`src/rtl/fp_addsub_serial_pkg.sv`:
```
// Shared definitions for the digit-serial Fp add/sub engine and its controller.
// Op encoding and FSM state enum are exported here for reuse.
package fp_addsub_serial_pkg;

    localparam logic OP_ADD = 1'b0;
    localparam logic OP_SUB = 1'b1;

    typedef enum logic [1:0] {
        IDLE  = 2'd0,
        RUN   = 2'd1,
        DRAIN = 2'd2
    } state_e;

    // Digit counter width; at least one bit even for single-digit operands.
    function automatic int unsigned cnt_width(input int unsigned n);
        return (n > 1) ? $clog2(n) : 1;
    endfunction

endpackage

```
`src/rtl/fp_addsub_serial_unit_adder.sv`:
```
// Combinational W-bit adder with carry in and carry out.
module fp_addsub_serial_unit_adder #(
    parameter int unsigned W = 32
) (
    input  logic [W-1:0] a,
    input  logic [W-1:0] b,
    input  logic         cin,
    output logic [W-1:0] sum_c,
    output logic         cout_c
);

    logic [W:0] full;

    assign full   = {1'b0, a} + {1'b0, b} + {{W{1'b0}}, cin};
    assign sum_c  = full[W-1:0];
    assign cout_c = full[W];

endmodule

```
`src/rtl/fp_addsub_serial.sv`:
```
// Digit-serial add/subtract engine, LSB digit first, ready/valid on both streams.
// Optional zero-detect on the result is enabled by defining FP_ADDSUB_ZERO_FLAG_EN.
module fp_addsub_serial
    import fp_addsub_serial_pkg::*;
#(
    parameter int unsigned RADIX  = 32,
    parameter int unsigned DIGITS = 14
) (
    input  logic             clk,
    input  logic             rst_n,
    input  logic             start,
    input  logic             op_sub,
    input  logic             carry_in,
    output logic             busy,
    input  logic             digit_in_valid,
    output logic             digit_in_ready,
    input  logic [RADIX-1:0] digit_a,
    input  logic [RADIX-1:0] digit_b,
    output logic             digit_out_valid,
    input  logic             digit_out_ready,
    output logic [RADIX-1:0] digit_res,
    output logic             digit_last,
    output logic             done,
    output logic             carry_out,
    output logic             res_zero
);

    localparam int unsigned     CNT_W    = cnt_width(DIGITS);
    localparam logic [CNT_W-1:0] LAST_IDX = CNT_W'(DIGITS - 1);

    state_e           state_q, state_d;
    logic             op_sub_q, op_sub_d;
    logic             c_q, c_d;
    logic [CNT_W-1:0] cnt_q, cnt_d;
    logic             busy_q, busy_d;
    logic             dov_q, dov_d;
    logic [RADIX-1:0] res_q, res_d;
    logic             last_q, last_d;
    logic             done_q, done_d;
    logic             carry_out_q, carry_out_d;

    logic [RADIX-1:0] b_eff;
    logic [RADIX-1:0] sum;
    logic             cout;
    logic             start_acc;
    logic             in_xfer;
    logic             out_xfer;
    logic             is_last;

    // Subtraction is A + ~B + ~borrow_in through the same adder.
    assign b_eff = (op_sub_q == OP_SUB) ? ~digit_b : digit_b;

    fp_addsub_serial_unit_adder #(.W(RADIX)) u_unit_adder (
        .a      (digit_a),
        .b      (b_eff),
        .cin    (c_q),
        .sum_c  (sum),
        .cout_c (cout)
    );

    assign digit_in_ready = (state_q == RUN) & (~dov_q | digit_out_ready);
    assign start_acc      = (state_q == IDLE) & start;
    assign in_xfer        = digit_in_valid & digit_in_ready;
    assign out_xfer       = dov_q & digit_out_ready;
    assign is_last        = (cnt_q == LAST_IDX);

    // Next-state and datapath control.
    always_comb begin
        state_d     = state_q;
        op_sub_d    = op_sub_q;
        c_d         = c_q;
        cnt_d       = cnt_q;
        busy_d      = busy_q;
        dov_d       = dov_q;
        res_d       = res_q;
        last_d      = last_q;
        done_d      = 1'b0;
        carry_out_d = carry_out_q;

        case (state_q)
            IDLE: begin
                if (start) begin
                    op_sub_d = op_sub;
                    c_d      = (op_sub == OP_SUB) ? ~carry_in : carry_in;
                    cnt_d    = '0;
                    busy_d   = 1'b1;
                    state_d  = RUN;
                end
            end
            RUN: begin
                if (in_xfer) begin
                    c_d    = cout;
                    res_d  = sum;
                    dov_d  = 1'b1;
                    last_d = is_last;
                    if (is_last) begin
                        carry_out_d = (op_sub_q == OP_SUB) ? ~cout : cout;
                        state_d     = DRAIN;
                    end else begin
                        cnt_d = cnt_q + CNT_W'(1);
                    end
                end else if (out_xfer) begin
                    dov_d = 1'b0;
                end
            end
            DRAIN: begin
                if (out_xfer) begin
                    dov_d   = 1'b0;
                    done_d  = 1'b1;
                    busy_d  = 1'b0;
                    state_d = IDLE;
                end
            end
            default: state_d = IDLE;
        endcase
    end

    always_ff @(posedge clk) begin
        if (!rst_n) begin
            state_q     <= IDLE;
            op_sub_q    <= OP_ADD;
            c_q         <= 1'b0;
            cnt_q       <= '0;
            busy_q      <= 1'b0;
            dov_q       <= 1'b0;
            res_q       <= '0;
            last_q      <= 1'b0;
            done_q      <= 1'b0;
            carry_out_q <= 1'b0;
        end else begin
            state_q     <= state_d;
            op_sub_q    <= op_sub_d;
            c_q         <= c_d;
            cnt_q       <= cnt_d;
            busy_q      <= busy_d;
            dov_q       <= dov_d;
            res_q       <= res_d;
            last_q      <= last_d;
            done_q      <= done_d;
            carry_out_q <= carry_out_d;
        end
    end

    assign busy            = busy_q;
    assign digit_out_valid = dov_q;
    assign digit_res       = res_q;
    assign digit_last      = last_q;
    assign done            = done_q;
    assign carry_out       = carry_out_q;

`ifdef FP_ADDSUB_ZERO_FLAG_EN
    logic any_nz_q, any_nz_d;
    logic res_zero_q, res_zero_d;

    // Sticky OR of result digits; flag latched alongside carry_out.
    always_comb begin
        any_nz_d   = any_nz_q;
        res_zero_d = res_zero_q;
        if (start_acc) begin
            any_nz_d = 1'b0;
        end else if (in_xfer) begin
            any_nz_d = any_nz_q | (|sum);
            if (is_last) begin
                res_zero_d = ~(any_nz_q | (|sum));
            end
        end
    end

    always_ff @(posedge clk) begin
        if (!rst_n) begin
            any_nz_q   <= 1'b0;
            res_zero_q <= 1'b0;
        end else begin
            any_nz_q   <= any_nz_d;
            res_zero_q <= res_zero_d;
        end
    end

    assign res_zero = res_zero_q;
`else
    logic unused_start_acc;
    assign unused_start_acc = start_acc;
    assign res_zero         = 1'b0;
`endif

endmodule

```
`config.mk`:
```
export PLATFORM = ihp-sg13g2
export DESIGN_NAME = fp_addsub_serial
export DESIGN_NICKNAME = d
export VERILOG_FILES = /design/src/rtl/fp_addsub_serial_pkg.sv /design/src/rtl/fp_addsub_serial_unit_adder.sv /design/src/rtl/fp_addsub_serial.sv
export SDC_FILE = /design/constraint.sdc
export NUM_CORES = 1
export LEC_CHECK = 0
export ABC_AREA = 1
export BUFFER_PORTS_ARGS = -buffer_cell sg13g2_buf_2
export CAP_MARGIN = 0
export CORE_MARGIN = 20
export CORE_UTILIZATION = 50
export DETAILED_ROUTE_END_ITERATION = 12
export GPL_TIMING_DRIVEN = 0
export PLACE_DENSITY = 0.81
export SETUP_SLACK_MARGIN = 0.02
export SLEW_MARGIN = 20
export SYNTH_ARGS = -nofsm -noshare
export SYNTH_HDL_FRONTEND = slang
export SYNTH_SLANG_ARGS = --single-unit
```
`constraint.sdc`:
```
create_clock -name clk -period 6.5 [get_ports clk]
set_input_delay 0.325 -clock clk [delete_from_list [all_inputs] [get_ports clk]]
set_output_delay 0.325 -clock clk [all_outputs]
set_load 0.02 [all_outputs]
```
==> results.txt, run 1 <==
- Status: completed
* Buffer count from post-CTS setup fixing: 0
- Clock latency reported for the late side of the worst-skew pair: 0.22 ns
- Of the post-synthesis cell area, the dominant cell type holds 0.326.
- In this run the tightest slew margin relative to its limit is 0.892.
- The startpoint identified for the worst register-to-register timing path is op_sub_q$_SDFFE_PN0P_.
- The portion of synthesized area spent on multiplexers is 0.
- Setup repair after global routing left no endpoint under its margin.
* Share of the synthesized area in compound gates (AO/OA/AOI/OAI): 0.154
* Largest family of logic cells by synthesized area: simple AND/OR/NAND/NOR gates
- Of the available clock period, the critical path in the final layout requires 0.415.
- From bottom edge to top edge, the die measures 156 um.
- Max-slew violation total from the final report: 0
- Wire length reported by the detailed router: 13,900 um
* Post-synthesis cell area: 6770 um^2
- The net count of the finished layout is 805.
- Buffer cell driving the clock tree root: buf_4
- Setup violations remaining at the end of the flow were counted as 0.
* Metal2 routed wirelength after detailed routing: 8050 um
- Count of antenna-violating nets left after detailed routing: 0
* Estimated wirelength of the detail-placed design: 11,800 um
- Clock tree synthesis inserted a total of 9 buffers.
- The number of hold buffers added after CTS was 0.
- In the routed layout, each cell is associated on average with a via count of 5.01.
* Actual slew at the worst max-slew pin: 0.272 ns
- Clk sink count: 45
- Post-detailed-route DRC marker count: 0
- Data on the critical path arrives at its endpoint at 2.80 ns.
* Period minus WS final: 2.70 ns
* Number of max-fanout violations in the final report: 0
* Number of antenna violations at the first check in global routing: 0
- The library cell used most frequently in the layout, excluding fill and tap cells, is buf_2.
- Maximum buffer depth of the clock tree: 2
- Number of filler cells placed in the layout: 753
- Pin count of the biggest net entering global routing: 9
- The synthesized design spends more area on one cell type than any other, namely dfrbpq_1.
- Global routing finished with a remaining overflow of 0.
* Synthesized area per cell: 12.1 um^2
* Hold slack: 0.274 ns
- X dimension of the die: 156 um
- Synth Instances: 558
- The worst setup path is launched from a flop.
* Kind of end point of the critical path: flop
- # Taps: 0
- Synth Register Bits: 45
- Setup slack of the most critical reg-to-reg path: 3.80 ns
- 110 I/O pins were placed.
* Placement Rows: 30
- Global-route usage over all layers: 0.0793
* Area grow syn2layout: 22.7%
- Dividing the detail-routed wire length by the instance count gives 18.8 um.
- Clock tree skew after final layout: 0.00367 ns
- For this run, the detailed router's first-pass iteration total came to 4.
- Following the worst setup path forward leads to its endpoint at carry_out$_SDFFE_PN0P_.
* Register area share after synthesis: 0.326
* Total of max-cap violations: 0
* Fraction of layout cells with a size suffix above 1: 0.226
* CP required: 6.60 ns
- Across all layers, the routed design uses 3,681 vias.
* Maximum clock frequency: 370 MHz
- Number of antenna cells inserted: 0
* H-Tree Level Count: 3
* Worst-path fanout max: 8
- In the layout the commonest cells are 108 x buf_2, 97 x inv_1, 81 x nor2_1.
* Final Hold Vio Count: 0
* Simple-gate share of the synthesized area: 0.278
- Xor-xnor portion of the synthesized cell area: 0.139
* Startpoint-to-endpoint class of the critical path: flop to flop
- Leakage power total: 0.340 uW
- Detailed-routed wire length on Metal4: 470 um
- Critical Path Start: op_sub_q$_SDFFE_PN0P_
- The first global-routing pass estimated 22,200 um of wire.
- Cells taking the most area after synthesis: dfrbpq_1 33%, nor2_1 8.7%, xor2_1 8.6%
- Violation count after the first detailed-route iteration: 164
* CTS tree: built
* Worst flop-to-flop path endpoint: carry_out$_SDFFE_PN0P_
- Via count of the first global-routing pass: 3,716
- Power per unit of standard cell area: 96.3 nW/um^2
- Starting Density: 0.514
* Metal3 WL post-DR: 5280 um
- Cell count of the worst reg-to-reg path: 21
- Buffers added on ports: 107
- Post-cts sizing count: 0
* Yosys warning total: 1
- Post-route setup TNS: 0 ns
- Routability-driven placement finished with a final weighted congestion of 0.538.
* Number of unique standard cell types used by synthesis: 28
- Core Region: 13,200 um^2
- Class of the tightest hold or removal check: primary input to flop
* CTS clk-pin slew, worst paths: 0.05 ns
- Across the VDD grid, the largest voltage drop is 2.13 mV.
- Full die area: 24,400 um^2
==> power by group <==
group          internal [uW]  switching [uW]  total [uW]
registers                404            8.70         413
clock network           52.3            61.7         114
logic                    112             161         273
total                    569             231         800
==> stage by stage <==
stage / setup slack (ns) / total power [uW] / cell area (um^2) / utilization / instances
6_report: 3.80 / 800 / 8310 / 0.631 / 735
5_1_grt: 3.50 / 849 / 8310 / 0.631 / 735
4_1_cts: 3.74 / 806 / 8310 / 0.631 / 735
3_5_place_dp: 3.76 / 690 / 8160 / 0.620 / 723
3_3_place_gp: 3.94 / 678 / 8060 / 0.612 / 709
2_1_floorplan: 4.27 / 618 / 7090 / - / 602
==> sequential cells by signal (all words and copies together), names as in the netlist <==
| name | flops |
|---|---|
| carry_out | 1 |
| c_q | 1 |
| op_sub_q | 1 |
| cnt_q | 4 |
| digit_res | 32 |
| busy | 1 |
| done | 1 |
| digit_out_valid | 1 |
| state_q | 2 |
| digit_last | 1 |
==> worst min path at each step <==
stage,slack (ns),depth (start not counted),end,start
final,0.27,3,c_q$_SDFFE_PN0P_,rst_n
after global routing,0.25,3,c_q$_SDFFE_PN0P_,rst_n
after CTS,0.25,3,c_q$_SDFFE_PN0P_,rst_n
after detailed placement,0.30,2,done$_SDFF_PN0_,digit_out_valid$_SDFFE_PN0P_
after global placement,0.29,2,busy$_SDFFE_PN0P_,busy$_SDFFE_PN0P_
after floorplan,0.28,2,cnt_q[0]$_SDFFE_PN0P_,cnt_q[0]$_SDFFE_PN0P_
==> Yosys cell counts <==
cell / n
inv_1: 94
nor2_1: 81
nand2_1: 58
a21oi_1: 51
o21ai_1: 50
dfrbpq_1: 45
xor2_1: 40
nand2_2: 39
xnor2_1: 25
buf_1: 12
nand3_1: 12
nand2b_1: 10
nor2b_1: 7
nor3_1: 7
and2_1: 6
a21oi_2: 5
a221oi_1: 3
nand4_1: 2
nor2_2: 2
a22oi_1: 1
buf_16: 1
buf_2: 1
buf_8: 1
inv_2: 1
nand3b_1: 1
or2_1: 1
tiehi: 1
tielo: 1
==> routing by layer <==
metal   vias to the layer above  GRT usage  share of wire
Metal1                     2067          -              -
Metal3                       85      0.110           0.38
Metal4                        3    0.00152          0.034
Metal5                        -          0         0.0034
Metal2                     1526      0.219           0.58
==> cells by family after synthesis <==
group,after synthesis
AND/OR/NAND/NOR,226
AO/OA/AOI/OAI,110
buffers and inverters,110
XOR/XNOR,65
flip-flops,45
other,2
==> critical path: stages, from the launching register on <==
cell      delay, ns
dfrbpq_1       0.22
buf_16         0.10
buf_8          0.07
buf_1          0.22
buf_1          0.19
buf_1          0.24
buf_2          0.16
buf_1          0.25
xor2_1         0.19
nor2_1         0.07
nor2_1         0.11
inv_1          0.08
nor2_1         0.09
and2_1         0.11
nand2_2        0.06
nand2_2        0.05
nand2_2        0.05
nand2_2        0.05
nand2_2        0.06
nand3_1        0.05
nand3_1        0.10
a21oi_2        0.07
==> layout make-up <==
cell class,instances,area [um^2],share of cell area
plain buffers,15,165,0.0199
clock buffers,9,131,0.0157
clock inverters,3,16.3,0.00197
inverters,95,519,0.0625
multi-input cells,401,3870,0.465
flip-flops and latches,45,2200,0.265
tie cells,46,334,0.0402
repair buffers,121,1070,0.129
No activity file was read; power rests on OpenSTA's default activity.
==> inputs of run 2 (changes only) <==
PLACE_DENSITY = 0.84   (was 0.81)
clock period = 2.3 ns   (was 6.5 ns; I/O delays follow)
==> results.txt, run 2 (synthesis results as in run 1) <==
- The run finished, with violations left.
- Failing checks: negative setup slack
- The fraction of the cycle the final worst path needs was 1.14 (+0.721).
- The Metal3 wire length came to 5960 um (+13%).
- The Metal2 wire length is 9960 um (+24%).
- The headroom to the max-slew limit is 0.925 (+0.0335).
- The die span in x was 156 um (unchanged).
* Final Hold Vio Count: 0 (unchanged)
* First-pass GRT wire length: 27,500 um (+23%)
* Maximum cell stage delay along the critical path: 0.20 ns (-0.05 ns)
* Clk sink count: 45 (unchanged)
- Number of max-fanout violations in the final report: 0 (unchanged)
- Setup repair after global routing could not meet its margin everywhere.
- Setup slack of the most critical reg-to-reg path: -0.31 ns (-4.11 ns)
- The cell that appears most often on the critical path is buf_1.
- The proportion of layout cells with a drive suffix above 1 came to 0.239 (+0.0136).
- The deepest clock path buffer count is 2 (unchanged).
- Post-DR wirelength/cell: 20.3 um (+7.6%)
* Number of antenna violations at the first check in global routing: 0 (unchanged)
- The total track usage came to 0.0989 (+0.0196).
- The final design utilization is 0.704 (+0.0736).
- The arrival time of the worst setup path was 2.72 ns (-0.08 ns).
- Buffer cell driving the clock tree root: buf_4
* Net count reported at finish: 922 (+15%)
- Combinational fraction of design power: 0.407 (+0.066)
- The number of design-rule violations left by the first detailed-router iteration is 264 (+61%).
- The via count of the first global-routing pass was 4,449 (+20%).
* Estimated wirelength of the detail-placed design: 12,000 um (+1.8%)
* Flip-flop count of the largest register, all copies and words added: 32 (unchanged)
- Clock latency reported for the late side of the worst-skew pair: 0.23 ns (about the same)
- The post-placement cell area was 8160 um^2 (unchanged).
- H-Tree Level Count: 3 (unchanged)
- Buffers added on ports: 107 (unchanged)
- The critical path buffer and inverter count came to 13 (+5).
- The count of pins on the block boundary was 110 (unchanged).
- Portion of total power attributed to the clock network: 0.128 (-0.015)
- The timing-limited maximum frequency is 383 MHz (+3.3%).
* Slowest cell on crit path: dfrbpq_2
- The total inserted antenna cells came to 0 (unchanged).
- The total die area was 24,400 um^2 (unchanged).
* Power per unit of standard cell area: 271 nW/um^2 (+180%)
* IR Drop Worst-Case VDD: 5.33 mV (+150%)
- The critical path is of the flop to flop type.
- Reg-to-reg startpoint: op_sub_q$_SDFFE_PN0P_
* CTS tree: built
- The highest fanout seen on the critical path came to 6 (-2).
- Minimum setup slack after placement: -0.392 ns (-4.16 ns)
- The length in cells of the worst reg-to-reg path came to 30 (+43%).
- Detailed-routed wire length on Metal4: 1350 um (+190%)
- Class of the tightest hold or removal check: primary input to flop
- Post-detailed-route DRC marker count: 0 (unchanged)
- Final setup violation count: 13 (+13)
- The clock slew at the register clock pins of the worst setup and hold paths is 0.05 ns (about the same).
* Most frequent standard cell in the layout excluding fill and tap cells: buf_2
- The internal power summed over all cells came to 1750 uW (+210%).
* Number of CTS-inserted buffers: 9 (unchanged)
- The largest net degree at the start of global routing was 9 (unchanged).
* Launch point of the worst hold path: digit_out_ready
- Total overflow reported by the global router: 0 (unchanged)
- The fraction of power spent switching nets was 0.304 (+0.0156).
- The proportion of power drawn by flip-flops and latches is 0.465 (-0.051).
- Area grow syn2layout: 37.0%
- The time the final worst path needs with I/O delays and setup came to 2.61 ns (-0.0865 ns).
- Instance count along the most critical hold path: 3 (unchanged)
* Max-slew violation total from the final report: 0 (unchanged)
* Vias/cell: 5.17 (+3.2%)
* Critical Path Source Type: flop
* Clock tree skew after final layout: 0.00700 ns (+0.00332 ns)
- The slew of the pin with the lowest slew margin was 0.188 ns (-0.0840 ns).
- Routability congestion estimate from global placement: 0.510 (-5.2%)
- In the layout the commonest cells are 128 x buf_2, 122 x buf_1, 96 x inv_1.
- The area of all placed cells without fillers came to 9280 um^2 (+12%).
- The final wirelength was 17,300 um (+25%).
- The tap cell instance count is 0 (unchanged).
- Count of antenna-violating nets left after detailed routing: 0 (unchanged)
* Total of max-cap violations: 0 (unchanged)
- Number of filler cells placed in the layout: 661 (-12%)
- On the critical path the largest part of the delay comes from buffers and inverters.
- The final critical-path setup slack was -0.313 ns (-4.11 ns).
* Hold worst-path end: done$_SDFF_PN0_
- Sum of internal, switching and leakage power: 2510 uW (+210%)
* Core Region: 13,200 um^2 (unchanged)
- Starting Density: 0.514 (unchanged)
- Worst flop-to-flop path endpoint: digit_res[15]$_SDFFE_PN0P_
* Number of instances in the placed design: 723 (unchanged)
* Kind of end point of the critical path: flop
- Total iterations of the first detailed-routing run: 4 (unchanged)
- The required time at the worst-slack endpoint was 2.41 ns (-4.19 ns).
* Total vias in the final route: 4,403 (+20%)
- The number of standard cells in the final layout excluding fillers was 852 (+16%).
- The power dissipated by switching net loads was 765 uW (+230%).
- The static leakage came to 0.300 uW (-12%).
- The cell row count was 30 (unchanged).
- The height of the die was 156 um (unchanged).
==> run 2: changes by cell type in the layout (fill, tap and decap cells not counted), moves of 4 or more <==
cell,delta
a21oi_1,-4
a21oi_2,+4
buf_1,+96
buf_2,+20
nor2_1,-6
nor2_2,+6
==> run 2: power groups by stage <==
stage	combinational [uW]	clock, uW	sequential [uW]
floorplan	541	0	1210
global placement	736	0	1180
detailed placement	772	0	1180
CTS	982	330	1170
global route	1140	359	1170
finish	1020	323	1170
==> run 2: layout make-up <==
cell class | instances | area, um^2 | area share
inverter | 95 | 521 | 0.0561
sequential | 45 | 2210 | 0.238
buffer | 15 | 165 | 0.0178
clock buffer | 9 | 131 | 0.0141
tie | 46 | 334 | 0.0360
timing repair buffer | 238 | 1970 | 0.213
multi-input combinational | 401 | 3930 | 0.424
clock inverter | 3 | 16.3 | 0.00176
==> run 2: how the worst max path moves through the flow <==
stage,start,end,slack [ns],cells after the start
6_report,op_sub_q$_SDFFE_PN0P_,digit_res[15]$_SDFFE_PN0P_,-0.31,30
5_1_grt,op_sub_q$_SDFFE_PN0P_,digit_res[15]$_SDFFE_PN0P_,-0.54,30
4_1_cts,op_sub_q$_SDFFE_PN0P_,digit_res[31]$_SDFFE_PN0P_,-0.10,31
3_5_place_dp,op_sub_q$_SDFFE_PN0P_,carry_out$_SDFFE_PN0P_,-0.39,21
3_3_place_gp,op_sub_q$_SDFFE_PN0P_,digit_res[31]$_SDFFE_PN0P_,-0.16,30
2_1_floorplan,op_sub_q$_SDFFE_PN0P_,digit_res[31]$_SDFFE_PN0P_,0.11,30
==> run 2: timing repair <==
item / CTS / global route
setup buffers: 151 / 25
setup endpoints to repair: 11 / 23
hold endpoints to repair: 0 / 0
hold buffers: 0 / 0
pin swaps: 13 / 15
gates resized for setup: 13 / 28
==> run 2: tightest hold or removal path, delay by kind of cell <==
kind,cells,cell delay (ns)
buf+inv,1,0.07
simple gates,2,0.08
==> run 2: metal layers <==
metal,vias to the layer above,part of all wire,global-route usage
Metal2,1926,0.58,0.280
Metal3,177,0.35,0.121
Metal4,0,0.078,0.0167
Metal1,2300,-,-
Metal5,-,0,0
==> run 2: stage by stage <==
step	hold WS [ns]	TNS [ns]
floorplan	0.219	0
CTS	0.0596	-0.996
detailed placement	0.296	-2.08
finish	0.0730	-2.15
global route	0.0627	-6.06
global placement	0.294	-0.358
==> inputs of run 3 (changes only) <==
clock period = 2.15 ns   (was 2.3 ns; I/O delays follow)
==> results.txt, run 3 (synthesis results as in run 1) <==
- The count of pins over their slew limit is 0 (unchanged).
- In this design, the critical path's most frequently occurring cell is nand2_2.
* Global-route usage over all layers: 0.104 (+0.00507)
- Estimated wirelength of the detail-placed design: 11,900 um (-1.0%)
- The clock slew at the register clock pins of the worst setup and hold paths was 0.05 ns (about the same).
- Most frequent standard cell in the layout excluding fill and tap cells: buf_2
- Clk sink count: 45 (unchanged)
* Pin count of the biggest net entering global routing: 9 (unchanged)
* Core Region: 13,200 um^2 (unchanged)
- Net count reported at finish: 895 (-2.9%)
- Power per unit of standard cell area: 296 nW/um^2 (+9.3%)
- Violation count after the first detailed-route iteration: 224 (-15%)
- # hold bufs at CTS: 0 (unchanged)
- Ports placed on the boundary: 110 (unchanged)
- Critical Path Source Type: flop
* Routability congestion estimate from global placement: 0.510 (+0.12%)
- The setup path with the least slack is of type flop to flop.
- Total iterations of the first detailed-routing run: 5 (+1)
- The stage delay of the slowest cell on the critical path came to 0.20 ns (about the same).
- The total die area was 24,400 um^2 (unchanged).
* H-Tree Level Count: 3 (unchanged)
* Kind of end point of the critical path: flop
- The final wirelength came to 17,300 um (+0.40%).
- The total global routing overflow is 0 (unchanged).
* Clock latency reported for the late side of the worst-skew pair: 0.23 ns (about the same)
- Final setup violation count: 19 (+6)
* Placement Rows: 30 (unchanged)
- The total DRC errors in the routed layout is 0 (unchanged).
* Highest-count cells in the layout ignoring fill and taps: 125 x buf_2, 97 x inv_1, 97 x buf_1
* Arrival time at the worst endpoint: 2.70 ns (-0.02 ns)
- Clock tree skew after final layout: 0.0107 ns (+0.00374 ns)
- The root buffer cell chosen for the clock tree is buf_4.
- Failing checks: negative setup slack
* Critical Path Start: op_sub_q$_SDFFE_PN0P_
* Number of max-fanout violations in the final report: 0 (unchanged)
* Count of antenna-violating nets left after detailed routing: 0 (unchanged)
* Vias/cell: 5.30 (+2.5%)
- The setup total negative slack is -4.92 ns (-2.76 ns).
* Die height: 156 um (unchanged)
- The die span in x is 156 um (unchanged).
- Fraction of layout cells with a size suffix above 1: 0.247 (+0.00785)
* Status: finished, violations left
- The area growth from synthesis to layout is 35.5%.
* IR Drop Worst-Case VDD: 5.68 mV (+6.5%)
- The highest fanout seen on the critical path is 7 (+1).
- Launch point of the worst hold path: digit_out_ready
- The deepest clock path buffer count came to 2 (unchanged).
- The slew of the pin with the lowest slew margin came to 0.200 ns (+0.0120 ns).
* CTS tree: built
* Via count of the first global-routing pass: 4,648 (+4.5%)
- Slowest cell on crit path: dfrbpq_2
- The headroom to the max-slew limit came to 0.920 (-0.00480).
- The final critical-path setup slack was -0.454 ns (-0.141 ns).
- Maximum clock frequency: 384 MHz (+0.36%)
- Number of CTS-inserted buffers: 9 (unchanged)
* Total vias in the final route: 4,390 (-0.30%)
- The path class of the tightest hold or removal check is primary input to flop.
* Total of max-cap violations: 0 (unchanged)
- Final Hold Vio Count: 0 (unchanged)
- # Taps: 0 (unchanged)
- Setup repair after global routing could not meet its margin everywhere.
- The time the final worst path needs with I/O delays and setup is 2.60 ns (-0.00942 ns).
* Flip-flop count of the largest register, all copies and words added: 32 (unchanged)
- Buffers added on ports: 107 (unchanged)
- The initial antenna violation count came to 0 (unchanged).
* CP required: 2.25 ns (-0.16 ns)
- Leakage power total: 0.305 uW (+1.6%)
* Number of antenna cells inserted: 0 (unchanged)
* First-pass GRT wire length: 28,900 um (+5.3%)
- Reg-to-reg startpoint: op_sub_q$_SDFFE_PN0P_
* Final Cycle Share: 1.21 (+0.0749)
- The average routed wire per standard cell is 20.9 um (+3.2%).
* Post-Route Utilization: 0.697 (-0.00771)
* Starting Density: 0.514 (unchanged)
[run 3: changes by cell type in the layout (fill, tap and decap cells not counted), sizes merged]
cell	previous run	this run
buf	262	239
[run 3: layout make-up]
class	instances	area [um^2]
repair buffers	211	1850
tie cells	46	334
multi-input cells	401	3930
flip-flops and latches	45	2210
clock buffers	13	160
inverters	95	519
plain buffers	15	165
clock inverters	3	16.3
fillers	672	4000
[run 3: where the power goes]
group	switching, uW	internal (uW)
sequential	28.3	1220
combinational	598	495
clock	198	179
[run 3: what timing repair did]
| item | 4_1_cts | 5_1_grt |
|---|---|---|
| setup endpoints to repair | 14 | 28 |
| resized for setup | 13 | 33 |
| hold endpoints to repair | 0 | 0 |
| pin swaps | 14 | 19 |
| setup buffers | 162 | 22 |
[run 3: stage by stage]
stage / worst slack, ns / total power [uW] / cells / hold WS [ns] / instance area, um^2
CTS: -0.248 / 2720 / 900 / 0.0553 / 9550
detailed placement: -0.505 / 2090 / 723 / 0.297 / 8160
global route: -0.651 / 2890 / 829 / 0.0571 / 9180
global placement: -0.289 / 2050 / 709 / 0.294 / 8060
finish: -0.454 / 2720 / 829 / 0.0695 / 9180
floorplan: -0.0246 / 1870 / 602 / 0.212 / 7090
[run 3: worst max-delay path: cells and delay by family (launching register included)]
family,cells,cell delay (ns)
and+or+nand+nor,28,1.63
buffers and inverters,3,0.26
AOI/OAI and AO/OA,3,0.26
DFF,1,0.20
xor gates and xnor gates,1,0.13
[run 3: path summary, 6_finish.rpt]
check | to | slack [ns] | depth (start not counted)
setup / recovery | carry_out$_SDFFE_PN0P_ | -0.45 | 35
hold / removal | done$_SDFF_PN0_ | 0.07 | 3
hold reg to reg | busy$_SDFFE_PN0P_ | 0.31 | 2
setup reg to reg | carry_out$_SDFFE_PN0P_ | -0.45 | 35
[run 3: metal layers]
layer	vias up	GRT usage	part of all wire	wire length, um
Metal1	2254	-	-	-
Metal3	218	0.125	0.35	6000
Metal2	1918	0.283	0.55	9580
Metal4	0	0.0319	0.10	1770
Metal5	-	0	0	0
